`src/rtl/cpu_bus_sequencer_pkg.sv`:
```
// Shared definitions for the CPU bus-access sequencer: bus FSM encodings and
// request length codes (byte count minus one).
package cpu_bus_sequencer_pkg;

  typedef enum logic [1:0] {
    StIdle   = 2'd0,
    StSetup  = 2'd1,
    StStrobe = 2'd2,
    StDone   = 2'd3
  } bus_state_e;

  localparam logic [1:0] LEN_1 = 2'd0;
  localparam logic [1:0] LEN_2 = 2'd1;
  localparam logic [1:0] LEN_3 = 2'd2;
  localparam logic [1:0] LEN_4 = 2'd3;

endpackage

```
`src/rtl/cpu_bus_sequencer_addr_step.sv`:
```
// Combinational next-byte address, optionally wrapping inside the 256-byte page
// as 6502 indirect/zero-page accesses do.
module cpu_bus_addr_step #(
  parameter int unsigned ADDR_W = 32
) (
  input  logic [ADDR_W-1:0] addr_i,
  input  logic              page_wrap_i,
  output logic [ADDR_W-1:0] addr_o
);

  always_comb begin
    if (page_wrap_i) begin
      addr_o = {addr_i[ADDR_W-1:8], addr_i[7:0] + 8'd1};
    end else begin
      addr_o = addr_i + ADDR_W'(1);
    end
  end

endmodule

```
`src/rtl/cpu_bus_sequencer.sv`:
```
// Splits one CPU request of 1..MAX_BYTES bytes into byte-wide strobe/ready bus
// beats, little-endian, with an optional per-beat timeout that ends the request.
module cpu_bus_sequencer
  import cpu_bus_sequencer_pkg::*;
#(
  parameter int unsigned ADDR_W         = 32,
  parameter int unsigned MAX_BYTES      = 4,
  parameter int unsigned TIMEOUT_CYCLES = 16
) (
  input  logic                         i_cpu_clk,
  input  logic                         i_rst,
  input  logic                         i_req_valid,
  output logic                         o_req_ready,
  input  logic                         i_req_we,
  input  logic [ADDR_W-1:0]            i_req_addr,
  input  logic [$clog2(MAX_BYTES)-1:0] i_req_len,
  input  logic                         i_req_page_wrap,
  input  logic [8*MAX_BYTES-1:0]       i_req_wdata,
  output logic                         o_rsp_valid,
  output logic [8*MAX_BYTES-1:0]       o_rsp_rdata,
  output logic                         o_rsp_err,
  output logic                         o_bus_clk,
  output logic                         o_bus_we,
  output logic [ADDR_W-1:0]            o_bus_addr,
  output logic [7:0]                   o_bus_data,
  input  logic [7:0]                   i_bus_data,
  input  logic                         i_bus_data_ready
);

  localparam int unsigned LenW  = $clog2(MAX_BYTES);
  localparam int unsigned DataW = 8 * MAX_BYTES;
  localparam int unsigned ToW   = (TIMEOUT_CYCLES > 1) ? $clog2(TIMEOUT_CYCLES + 1) : 1;
  localparam logic [ToW-1:0] ToLast = ToW'(TIMEOUT_CYCLES - 1);

  bus_state_e        state_q, state_d;
  logic              we_q, we_d;
  logic [LenW-1:0]   len_q, len_d;
  logic              wrap_q, wrap_d;
  logic [DataW-1:0]  wdata_q, wdata_d;
  logic [LenW-1:0]   beat_q, beat_d;
  logic [ToW-1:0]    to_q, to_d;
  logic [DataW-1:0]  acc_q, acc_d;
  logic [DataW-1:0]  rsp_rdata_q, rsp_rdata_d;
  logic              rsp_err_q, rsp_err_d;
  logic              bus_clk_q, bus_clk_d;
  logic              bus_we_q, bus_we_d;
  logic [ADDR_W-1:0] bus_addr_q, bus_addr_d;
  logic [7:0]        bus_data_q, bus_data_d;
  logic [ADDR_W-1:0] addr_next;

  cpu_bus_addr_step #(
    .ADDR_W(ADDR_W)
  ) u_addr_step (
    .addr_i     (bus_addr_q),
    .page_wrap_i(wrap_q),
    .addr_o     (addr_next)
  );

  always_comb begin
    state_d     = state_q;
    we_d        = we_q;
    len_d       = len_q;
    wrap_d      = wrap_q;
    wdata_d     = wdata_q;
    beat_d      = beat_q;
    to_d        = to_q;
    acc_d       = acc_q;
    rsp_rdata_d = rsp_rdata_q;
    rsp_err_d   = rsp_err_q;
    bus_clk_d   = bus_clk_q;
    bus_we_d    = bus_we_q;
    bus_addr_d  = bus_addr_q;
    bus_data_d  = bus_data_q;

    unique case (state_q)
      StIdle: begin
        if (i_req_valid) begin
          we_d       = i_req_we;
          len_d      = i_req_len;
          wrap_d     = i_req_page_wrap;
          wdata_d    = i_req_wdata;
          beat_d     = '0;
          acc_d      = '0;
          bus_addr_d = i_req_addr;
          bus_we_d   = i_req_we;
          bus_data_d = i_req_wdata[7:0];
          state_d    = StSetup;
        end
      end
      StSetup: begin
        bus_clk_d = 1'b1;
        to_d      = '0;
        state_d   = StStrobe;
      end
      StStrobe: begin
        if (i_bus_data_ready) begin
          if (!we_q) begin
            acc_d[{beat_q, 3'b000} +: 8] = i_bus_data;
          end
          bus_clk_d = 1'b0;
          if (beat_q == len_q) begin
            rsp_rdata_d = acc_d;
            rsp_err_d   = 1'b0;
            bus_we_d    = 1'b0;
            state_d     = StDone;
          end else begin
            beat_d     = beat_q + LenW'(1);
            bus_addr_d = addr_next;
            bus_data_d = wdata_q[{beat_d, 3'b000} +: 8];
            state_d    = StSetup;
          end
        end else if ((TIMEOUT_CYCLES != 0) && (to_q == ToLast)) begin
          // Abandon the request: keep lanes already captured, issue no more beats.
          bus_clk_d   = 1'b0;
          rsp_rdata_d = acc_q;
          rsp_err_d   = 1'b1;
          bus_we_d    = 1'b0;
          state_d     = StDone;
        end else begin
          to_d = to_q + ToW'(1);
        end
      end
      StDone: begin
        state_d = StIdle;
      end
      default: begin
        state_d = StIdle;
      end
    endcase
  end

  always_ff @(posedge i_cpu_clk) begin
    if (i_rst) begin
      state_q     <= StIdle;
      we_q        <= 1'b0;
      len_q       <= '0;
      wrap_q      <= 1'b0;
      wdata_q     <= '0;
      beat_q      <= '0;
      to_q        <= '0;
      acc_q       <= '0;
      rsp_rdata_q <= '0;
      rsp_err_q   <= 1'b0;
      bus_clk_q   <= 1'b0;
      bus_we_q    <= 1'b0;
      bus_addr_q  <= '0;
      bus_data_q  <= '0;
    end else begin
      state_q     <= state_d;
      we_q        <= we_d;
      len_q       <= len_d;
      wrap_q      <= wrap_d;
      wdata_q     <= wdata_d;
      beat_q      <= beat_d;
      to_q        <= to_d;
      acc_q       <= acc_d;
      rsp_rdata_q <= rsp_rdata_d;
      rsp_err_q   <= rsp_err_d;
      bus_clk_q   <= bus_clk_d;
      bus_we_q    <= bus_we_d;
      bus_addr_q  <= bus_addr_d;
      bus_data_q  <= bus_data_d;
    end
  end

  assign o_req_ready = (state_q == StIdle);
  assign o_rsp_valid = (state_q == StDone);
  assign o_rsp_rdata = rsp_rdata_q;
  assign o_rsp_err   = rsp_err_q;
  assign o_bus_clk   = bus_clk_q;
  assign o_bus_we    = bus_we_q;
  assign o_bus_addr  = bus_addr_q;
  assign o_bus_data  = bus_data_q;

endmodule

```
`config.mk`:
```
export PLATFORM = asap7
export DESIGN_NAME = cpu_bus_sequencer
export DESIGN_NICKNAME = d
export VERILOG_FILES = /design/src/rtl/cpu_bus_sequencer_pkg.sv /design/src/rtl/cpu_bus_sequencer_addr_step.sv /design/src/rtl/cpu_bus_sequencer.sv
export SDC_FILE = /design/constraint.sdc
export NUM_CORES = 1
export LEC_CHECK = 0
export ABC_AREA = 1
export ABC_CLOCK_PERIOD_IN_PS = 310
export CORE_ASPECT_RATIO = 0.7
export CORE_MARGIN = 1.2
export CORE_UTILIZATION = 40
export CORNER = BC
export CTS_BUF_LIST = BUFx16f_ASAP7_75t_R
export CTS_CLUSTER_DIAMETER = 40
export DETAILED_ROUTE_END_ITERATION = 8
export DONT_BUFFER_PORTS = 1
export SETUP_SLACK_MARGIN = 15.0
export SLEW_MARGIN = 25
export SYNTH_ARGS = -nofsm -noshare
export SYNTH_HDL_FRONTEND = slang
export SYNTH_HIERARCHICAL = 1
export SYNTH_MINIMUM_KEEP_SIZE = 0
export SYNTH_SLANG_ARGS = --single-unit
```
`constraint.sdc`:
```
# times in ps, capacitances in fF
create_clock -name i_cpu_clk -period 310 [get_ports i_cpu_clk]
set_input_delay 0 -clock i_cpu_clk [delete_from_list [all_inputs] [get_ports i_cpu_clk]]
set_output_delay 0 -clock i_cpu_clk [all_outputs]
set_load 1 [all_outputs]
```
==> summary by stage, run 1 <==
Setup path
At the worst endpoint, the arrival time is 325 ps. The worst path required time is 354 ps. The critical path class is reg -> reg. The number of buffers and inverters on the critical path is 2.

The slowest stage of the critical path belongs to the cell DFFHQNx1_ASAP7_75t_R. The largest incremental delay on the critical path is 62 ps. Along the worst path, the maximum fanout reaches 25. The cell type group with the largest total delay on the critical path is simple AND/OR/NAND/NOR gates. STA classifies the critical path startpoint as a flop. The cell occurring most often along the worst timing path is BUFx2_ASAP7_75t_R. The endpoint type of the worst setup path is a flop. Walking the worst path, the cells encountered are XOR2x1, OAI21x1, NAND2x2, NOR2x2, NAND2x1, BUFx2, AOI21x1, BUFx2.

Drt
The total length of routed wires is 3627 um. The initial detailed-routing violation count is 210. The number of vias in the routed layout is 11610. The average wire per cell in the routed design is 2.140 um. The first detailed-routing pass took 4 iterations. The ratio of routed vias to standard cells is 6.847. The detail route stage leaves a number of antenna-violating nets equal to 0. For this run, design rule violations remaining after detail routing come to 0.

Floorplanning
The die span in y is 18.64 um. In this run the core area contains 59 standard-cell rows. The overall die area is 477.1 um^2. The core region is 368.2 um^2.

The die span in x is 25.60 um. 157 I/O pins were placed. The initial cell density of the core is 0.4092.

Final layout
In the final layout, the share of cells above drive strength 1 is 0.4065. The filler cell count is 1891. The final cell count without fillers is 1695.

The register area is 44.34 um^2. The area growth from synthesis to layout is 19.68%. The multi-input combinational cells in the finished layout cover a total of 90.61 um^2.

The finished layout cell area is 180.3 um^2. The antenna diode count is 0. The number of nets in the final layout is 1645.

Power and ir drop
The analysis attributes to cell leakage a power of 113.5 nW. The worst-case IR drop observed on VDD is 0.005641 V. After layout, the design draws a total of 0.002526 W. Dividing total power by cell area gives a power density of 14010 mW/mm^2.

STA
The number of slew-limit violations in the final report came to 0. After routing, the total negative slack on setup checks comes to 0 ps. The worst slack on hold paths is 2.561 ps. The measured slew at the worst slew-check pin is 142.7 ps. Derived from the worst setup path, the maximum achievable clock frequency is 3555 MHz. The setup-violating endpoint count in the final report is 0. The final count of hold timing violations is 0. The worst clock skew is 12.27 ps. The post-route clock period utilization is 0.9073.

Measured against its own limit, the worst slew margin works out to 0.5540. For the finished layout, the period the worst path requires is 281.3 ps. Setup repair after global routing left no endpoint under its margin.

Status
The flow ran to the end, and the final reports show no timing, DRC or antenna violations.

Synthesis
For this run, the number of Yosys warnings is 33. The synthesized design contains 152 register bits. The total nets after synthesis is 1367. By area the synthesized netlist is led by DFFHQNx1_ASAP7_75t_R 29%, OA21x2_ASAP7_75t_R 11%, NAND2x1_ASAP7_75t_R 9.5%, AOI21x1_ASAP7_75t_R 7.3%, OAI21x1_ASAP7_75t_R 6.6%. The per-instance average area after synthesis is 0.1171 um^2. Of the synthesized area, sequential elements account for 0.2942. The number of instances in the synthesized netlist is 1287.

After synthesis the cells add up to 150.7 um^2. The unique cell type count in the Yosys netlist is 31. The share of synthesized area in the top cell type comes to 0.2942. The biggest area contributor in the post-synthesis netlist is DFFHQNx1_ASAP7_75t_R.

Place
The estimated wirelength of the detail-placed design is 2373 um. The final RePlAce weighted congestion is 0.5522. The total instance count after detailed placement is 1343.

Once placement finished, the instance area stood at 149.7 um^2. Buffers placed on the I/O ports in this run total 0.

Clock network
After clock tree synthesis, the clock-pin slew on the worst setup and hold paths is 12 ps. The H-tree was split into 4 levels. Counting every sink on the clock net gives 152. TritonCTS built the clock tree. The number of hold buffers added after CTS was 278. The worst-case clock buffer depth is 2. The source-to-sink clock delay at the later pin of the worst-skew pair is 55 ps.

The number of clock buffers added by TritonCTS is 17. The buffer type at the clock tree root is BUFx16f_ASAP7_75t_R. The number of setup buffers added after CTS is 0.

Global routing
The first global-routing pass estimated 5575 um of wire. Summed over all layers, the global routing overflow is 0. The number of global-route vias before repair was 10690. The global-route usage over all layers is 0.09212.

The maximum number of pins on one net before global-route repair is 69.

Run
The max-cap violation count is 0.

Min path
The min-delay analysis places its worst path in the category in -> reg.
==> cell usage after synthesis <==
master / number
BUFx6f_ASAP7_75t_R: 5
BUFx5_ASAP7_75t_R: 2
NAND2x2_ASAP7_75t_R: 14
AO31x2_ASAP7_75t_R: 1
BUFx2_ASAP7_75t_R: 57
BUFx4_ASAP7_75t_R: 2
NOR2x1_ASAP7_75t_R: 104
INVx3_ASAP7_75t_R: 1
XOR2x1_ASAP7_75t_R: 5
NAND3x1_ASAP7_75t_R: 19
OR4x1_ASAP7_75t_R: 2
INVx1_ASAP7_75t_R: 193
AO21x1_ASAP7_75t_R: 42
BUFx4f_ASAP7_75t_R: 7
AOI21x1_ASAP7_75t_R: 94
INVx4_ASAP7_75t_R: 1
AND2x2_ASAP7_75t_R: 46
XNOR2x2_ASAP7_75t_R: 10
NOR2x2_ASAP7_75t_R: 12
OR3x1_ASAP7_75t_R: 1
OAI21x1_ASAP7_75t_R: 85
NAND2x1_ASAP7_75t_R: 163
BUFx3_ASAP7_75t_R: 10
AOI22x1_ASAP7_75t_R: 16
OA21x2_ASAP7_75t_R: 164
AND3x1_ASAP7_75t_R: 39
INVx2_ASAP7_75t_R: 2
DFFHQNx1_ASAP7_75t_R: 152
XOR2x2_ASAP7_75t_R: 14
NOR3x1_ASAP7_75t_R: 22
NAND3x2_ASAP7_75t_R: 2
==> stage by stage <==
step             util  setup slack (ps)
6_report       0.4898             28.74
3_3_place_gp   0.4065             65.98
4_1_cts        0.4813             31.97
3_5_place_dp   0.4065             64.31
2_1_floorplan       -             82.11
5_1_grt        0.4898             20.02
==> layout by cell type (no fill, tap or decap), drive strengths merged, types with 2 or more instances in the layout <==
cell / count
OR4: 2
AOI21: 94
AO21: 42
NAND3: 21
NAND2: 177
AOI22: 16
XOR2: 19
INV: 209
AND3: 39
OAI21: 85
AND2: 46
OA21: 164
BUF: 360
NOR2: 116
DFFHQN: 152
XNOR2: 10
NOR3: 22
==> cell type report <==
| class | count | area share |
|---|---|---|
| Tap cell | 118 | 0.01908 |
| Clock buffer | 18 | 0.03202 |
| Timing Repair Buffer | 342 | 0.1444 |
| Multi-Input combinational cell | 855 | 0.5025 |
| Inverter | 197 | 0.04843 |
| Sequential cell | 152 | 0.2459 |
| Clock inverter | 13 | 0.007681 |
==> tightest hold or removal path, cell delays in order <==
cell and delay, ps:
BUFx2_ASAP7_75t_R 10, AO21x1_ASAP7_75t_R 13, BUFx2_ASAP7_75t_R 12, OA21x2_ASAP7_75t_R 15
BUFx2_ASAP7_75t_R 12
==> worst paths after layout <==
check / depth (start not counted) / slack, ps / end / startpoint
worst max-delay path: 8 / 29 / o_rsp_rdata[1] / beat_q[1]
worst min-delay path: 5 / 3 / o_bus_addr[21] / i_req_addr[21]
worst max register to register: 8 / 29 / o_rsp_rdata[1] / beat_q[1]
worst min register to register: 1 / 44 / beat_q[0] / beat_q[0]
==> sequential cells by signal, summed over array words and instances (netlist names) <==
name,count
beat_q,2
o_bus_we,1
o_bus_addr,32
o_bus_data,8
to_q,5
we_q,1
state_q,2
acc_q,32
len_q,2
o_rsp_err,1
o_bus_clk,1
wrap_q,1
wdata_q,32
o_rsp_rdata,32
==> logic make-up (layout without fill, tap and decap cells) <==
kind of cell	count (synthesis)	in the layout	share of synthesized area
buffers and inverters	280	570	0.1044
AO/OA/AOI/OAI	402	402	0.2911
flip-flops	152	152	0.2942
XOR/XNOR	29	29	0.03135
AND/OR/NAND/NOR	424	424	0.2790
==> where the power goes <==
part | total [W] | leakage (nW) | switching (W) | internal, W
Sequential | 0.000875 | 24.8 | 0.0000377 | 0.000837
Clock | 0.000938 | 6.75 | 0.000380 | 0.000558
Combinational | 0.000714 | 81.9 | 0.000392 | 0.000321
Total | 0.00253 | 113 | 0.000810 | 0.00172
==> per-layer routing <==
layer,wire length (um),GRT usage,share of wire
M7,0,0,0
M6,0,0,0
M5,158,0.02809,0.044
M4,266,0.02643,0.073
M3,1695,0.1773,0.47
M2,1507,0.2188,0.42
Power figures use the tool's default switching activity.
==> inputs of run 2 (changes only) <==
--- a/config.mk
+++ b/config.mk
@@ -9,7 +9,7 @@
 export ABC_CLOCK_PERIOD_IN_PS = 310
 export CORE_ASPECT_RATIO = 0.7
 export CORE_MARGIN = 1.2
-export CORE_UTILIZATION = 40
+export CORE_UTILIZATION = 35
 export CORNER = BC
 export CTS_BUF_LIST = BUFx16f_ASAP7_75t_R
 export CTS_CLUSTER_DIAMETER = 40
==> run 2 against run 1 <==
Against the previous run: via count is 2.1% lower; critical endpoint is now o_bus_addr[6]; worst setup slack better by 9.4 ps; routed wire length hardly changed; clock skew is 6.7 ps lower; critical path depth is 1 lower; register-to-register slack better by 9 ps; sequential cell count stayed put; sequential share of layout area is 0.42 points higher; largest power group unchanged.
==> summary by stage, run 2 (synthesis gave the netlist of run 1 again) <==
Status
Outcome: finished clean (unchanged).

Setup path
The critical path class is reg -> reg (unchanged). The cell occurring most often along the worst timing path is BUFx2_ASAP7_75t_R (unchanged). The launching element type of the critical path is a flop (unchanged). The largest incremental delay on the critical path came to 63 ps (was 62 ps). List of cells traversed by the critical path: NOR2x2, INVx1, BUFx6f, AO21x1, BUFx2, OA21x2, BUFx2 (was XOR2x1, OAI21x1, NAND2x2, NOR2x2, NAND2x1, BUFx2, AOI21x1, BUFx2). The largest driver fanout on the critical path is 38 (was 25). The endpoint type of the worst setup path is a flop (unchanged).

The worst path required time is 347 ps (was 354 ps). The number of cells traversed by the worst register-to-register path is 7 (was 8). The slowest cell on the critical path is DFFHQNx1_ASAP7_75t_R (unchanged). The arrival time of the worst setup path is 309 ps (was 325 ps).

Run
The max-cap violation count is 0 (unchanged).

Drt
The initial detailed-routing violation count is 131 (was 210). The M2 wire length is 1522 um (was 1507 um). The residual DRC count came to 0 (unchanged). The post-detailed-route count of antenna-violating nets is 0 (unchanged). The routed wire length on M3 was 1659 um (was 1695 um). The M4 wire length is 299 um (was 266 um). The ratio of routed vias to standard cells is 6.825 (was 6.847). The total length of routed wires came to 3630 um (was 3627 um). The first-pass iteration count of the detailed router is 4 (unchanged).

The number of vias in the routed layout is 11360 (was 11610). The average wire per cell in the routed design is 2.180 um (was 2.140 um).

Floorplanning
The initial cell density of the core was 0.3581 (was 0.4092). The number of rows in the core area is 63 (was 59). The placeable core area came to 420.7 um^2 (was 368.2 um^2). The boundary pin count is 157 (unchanged).

The die span in y is 19.76 um (was 18.64 um). The overall die area is 537.4 um^2 (was 477.1 um^2). The die span in x came to 27.20 um (was 25.60 um).

Clock network
The worst-case clock buffer depth is 2 (unchanged). The clock sink total was 152 (unchanged). The number of buffers added to fix hold violations after cts was 278 (unchanged). The total clock buffers created by CTS was 17 (unchanged). The number of post-CTS setup repair buffers is 0 (unchanged).

The clock-pin slew of the registers on the worst-case setup and hold paths came to 12 ps (about the same). The clock tree from TritonCTS is done (unchanged). The buffer type at the clock tree root is BUFx16f_ASAP7_75t_R (unchanged). The source-to-sink clock delay at the later pin of the worst-skew pair was 49 ps (was 55 ps). The H-tree depth is 4 (unchanged).

STA
The measured slew at the worst slew-check pin came to 158.8 ps (was 142.7 ps). The maximum frequency from static timing analysis is 3678 MHz (was 3555 MHz). The worst clock skew is 5.529 ps (was 12.27 ps).

The number of slew-limit violations in the final report is 0 (unchanged). The post-route clock period utilization was 0.8771 (was 0.9073). The setup-violating endpoint count in the final report is 0 (unchanged). The setup TNS after final layout is 0 ps (unchanged). The relative max-transition margin is 0.5038 (was 0.5540). The final count of hold timing violations is 0 (unchanged). RSZ-0062 raised after global routing: no (unchanged). The clock period minus worst slack is 271.9 ps (was 281.3 ps).

Power and ir drop
The power per cell area is 14300 mW/mm^2 (was 14010 mW/mm^2). The largest voltage drop on the vdd net is 0.007506 V (was 0.005641 V). The leakage power is 111.2 nW (was 113.5 nW).

Global routing
The wire length of the first global-routing pass is 5599 um (was 5575 um). The maximum number of pins on one net before global-route repair is 72 (was 69). The number of global-route vias before repair is 10610 (was 10690). The aggregate global routing overflow is 0 (unchanged). The global-route usage over all layers is 0.08209 (was 0.09212).

Place
The total instance count after detailed placement came to 1350 (was 1343). The total of buffers placed on input and output ports is 0 (unchanged). The estimated wirelength of the detail-placed design is 2429 um (was 2373 um).

The final RePlAce weighted congestion is 0.5505 (was 0.5522).

Final layout
Leading cell types in the layout, fill and taps excluded: 283 x BUFx2_ASAP7_75t_R, 192 x INVx1_ASAP7_75t_R, 164 x OA21x2_ASAP7_75t_R, 163 x NAND2x1_ASAP7_75t_R, 151 x DFFHQNx1_ASAP7_75t_R (was 320 x BUFx2_ASAP7_75t_R, 193 x INVx1_ASAP7_75t_R, 164 x OA21x2_ASAP7_75t_R, 163 x NAND2x1_ASAP7_75t_R, 151 x DFFHQNx1_ASAP7_75t_R). The most common library cell in the layout ignoring fill and taps was BUFx2_ASAP7_75t_R (unchanged). The number of nets in the final layout was 1607 (was 1645). The share of the core filled with cells is 0.4215 (was 0.4898).

The final cell count without fillers is 1665 (was 1695). The antenna diode count is 0 (unchanged). The layout cell share with drive strength beyond 1 is 0.3925 (was 0.4065).

The area growth from synthesis to final layout came to 17.68% (was 19.68%).

Min path
The classification of the worst-slack hold path is in -> reg (unchanged). The number of cells on the worst hold path came to 5 (unchanged).
## run 2: path summary, 6_finish.rpt
path,slack (ps),start,to
setup / recovery,38,state_q[1],o_bus_addr[6]
hold / removal,3,i_req_addr[16],o_bus_addr[16]
setup reg to reg,38,state_q[1],o_bus_addr[6]
hold reg to reg,46,o_rsp_rdata[29],o_rsp_rdata[29]
## run 2: through the flow
stage                     hold WS (ps)  setup WS [ps]  power (W)  instance area, um^2
after floorplan                  5.571          82.11   0.001418                150.7
after global placement           5.668          66.37   0.001442                149.3
after detailed placement         5.735          64.76   0.001443                149.3
after CTS                       -23.21          37.79   0.002544                176.9
after global routing            0.1780          31.50   0.002607                177.3
final                            2.514          38.11   0.002536                177.3
## run 2: layout make-up
| type | instances | area, um^2 |
|---|---|---|
| clock buffers | 20 | 6.415 |
| inverters | 197 | 8.733 |
| clock inverters | 11 | 0.8019 |
| flip-flops and latches | 152 | 44.34 |
| multi-input cells | 855 | 90.61 |
| well taps | 126 | 3.674 |
| fillers | 2096 | 243.4 |
| repair buffers | 304 | 22.73 |
## run 2: report_power, final
group | switching [W] | total [W] | internal [W]
sequential | 0.0000372 | 0.000875 | 0.000838
combinational | 0.000389 | 0.000697 | 0.000308
clock | 0.000362 | 0.000964 | 0.000602
## run 2: per-layer routing
layer / vias up / global-route usage / share of wire
M1: 4570 / - / -
M2: 6106 / 0.1950 / 0.42
M3: 552 / 0.1544 / 0.46
M4: 136 / 0.02839 / 0.082
M5: 0 / 0.02384 / 0.041
M6: 0 / 0 / 0
M7: - / 0 / 0
## run 2: critical path, delay by kind of cell (launching register included)
| family | cells | cell delay, ps |
|---|---|---|
| and+or+nand+nor | 1 | 30 |
| AOI/OAI and AO/OA | 2 | 38 |
| DFF | 1 | 63 |
| buffers and inverters | 4 | 97 |
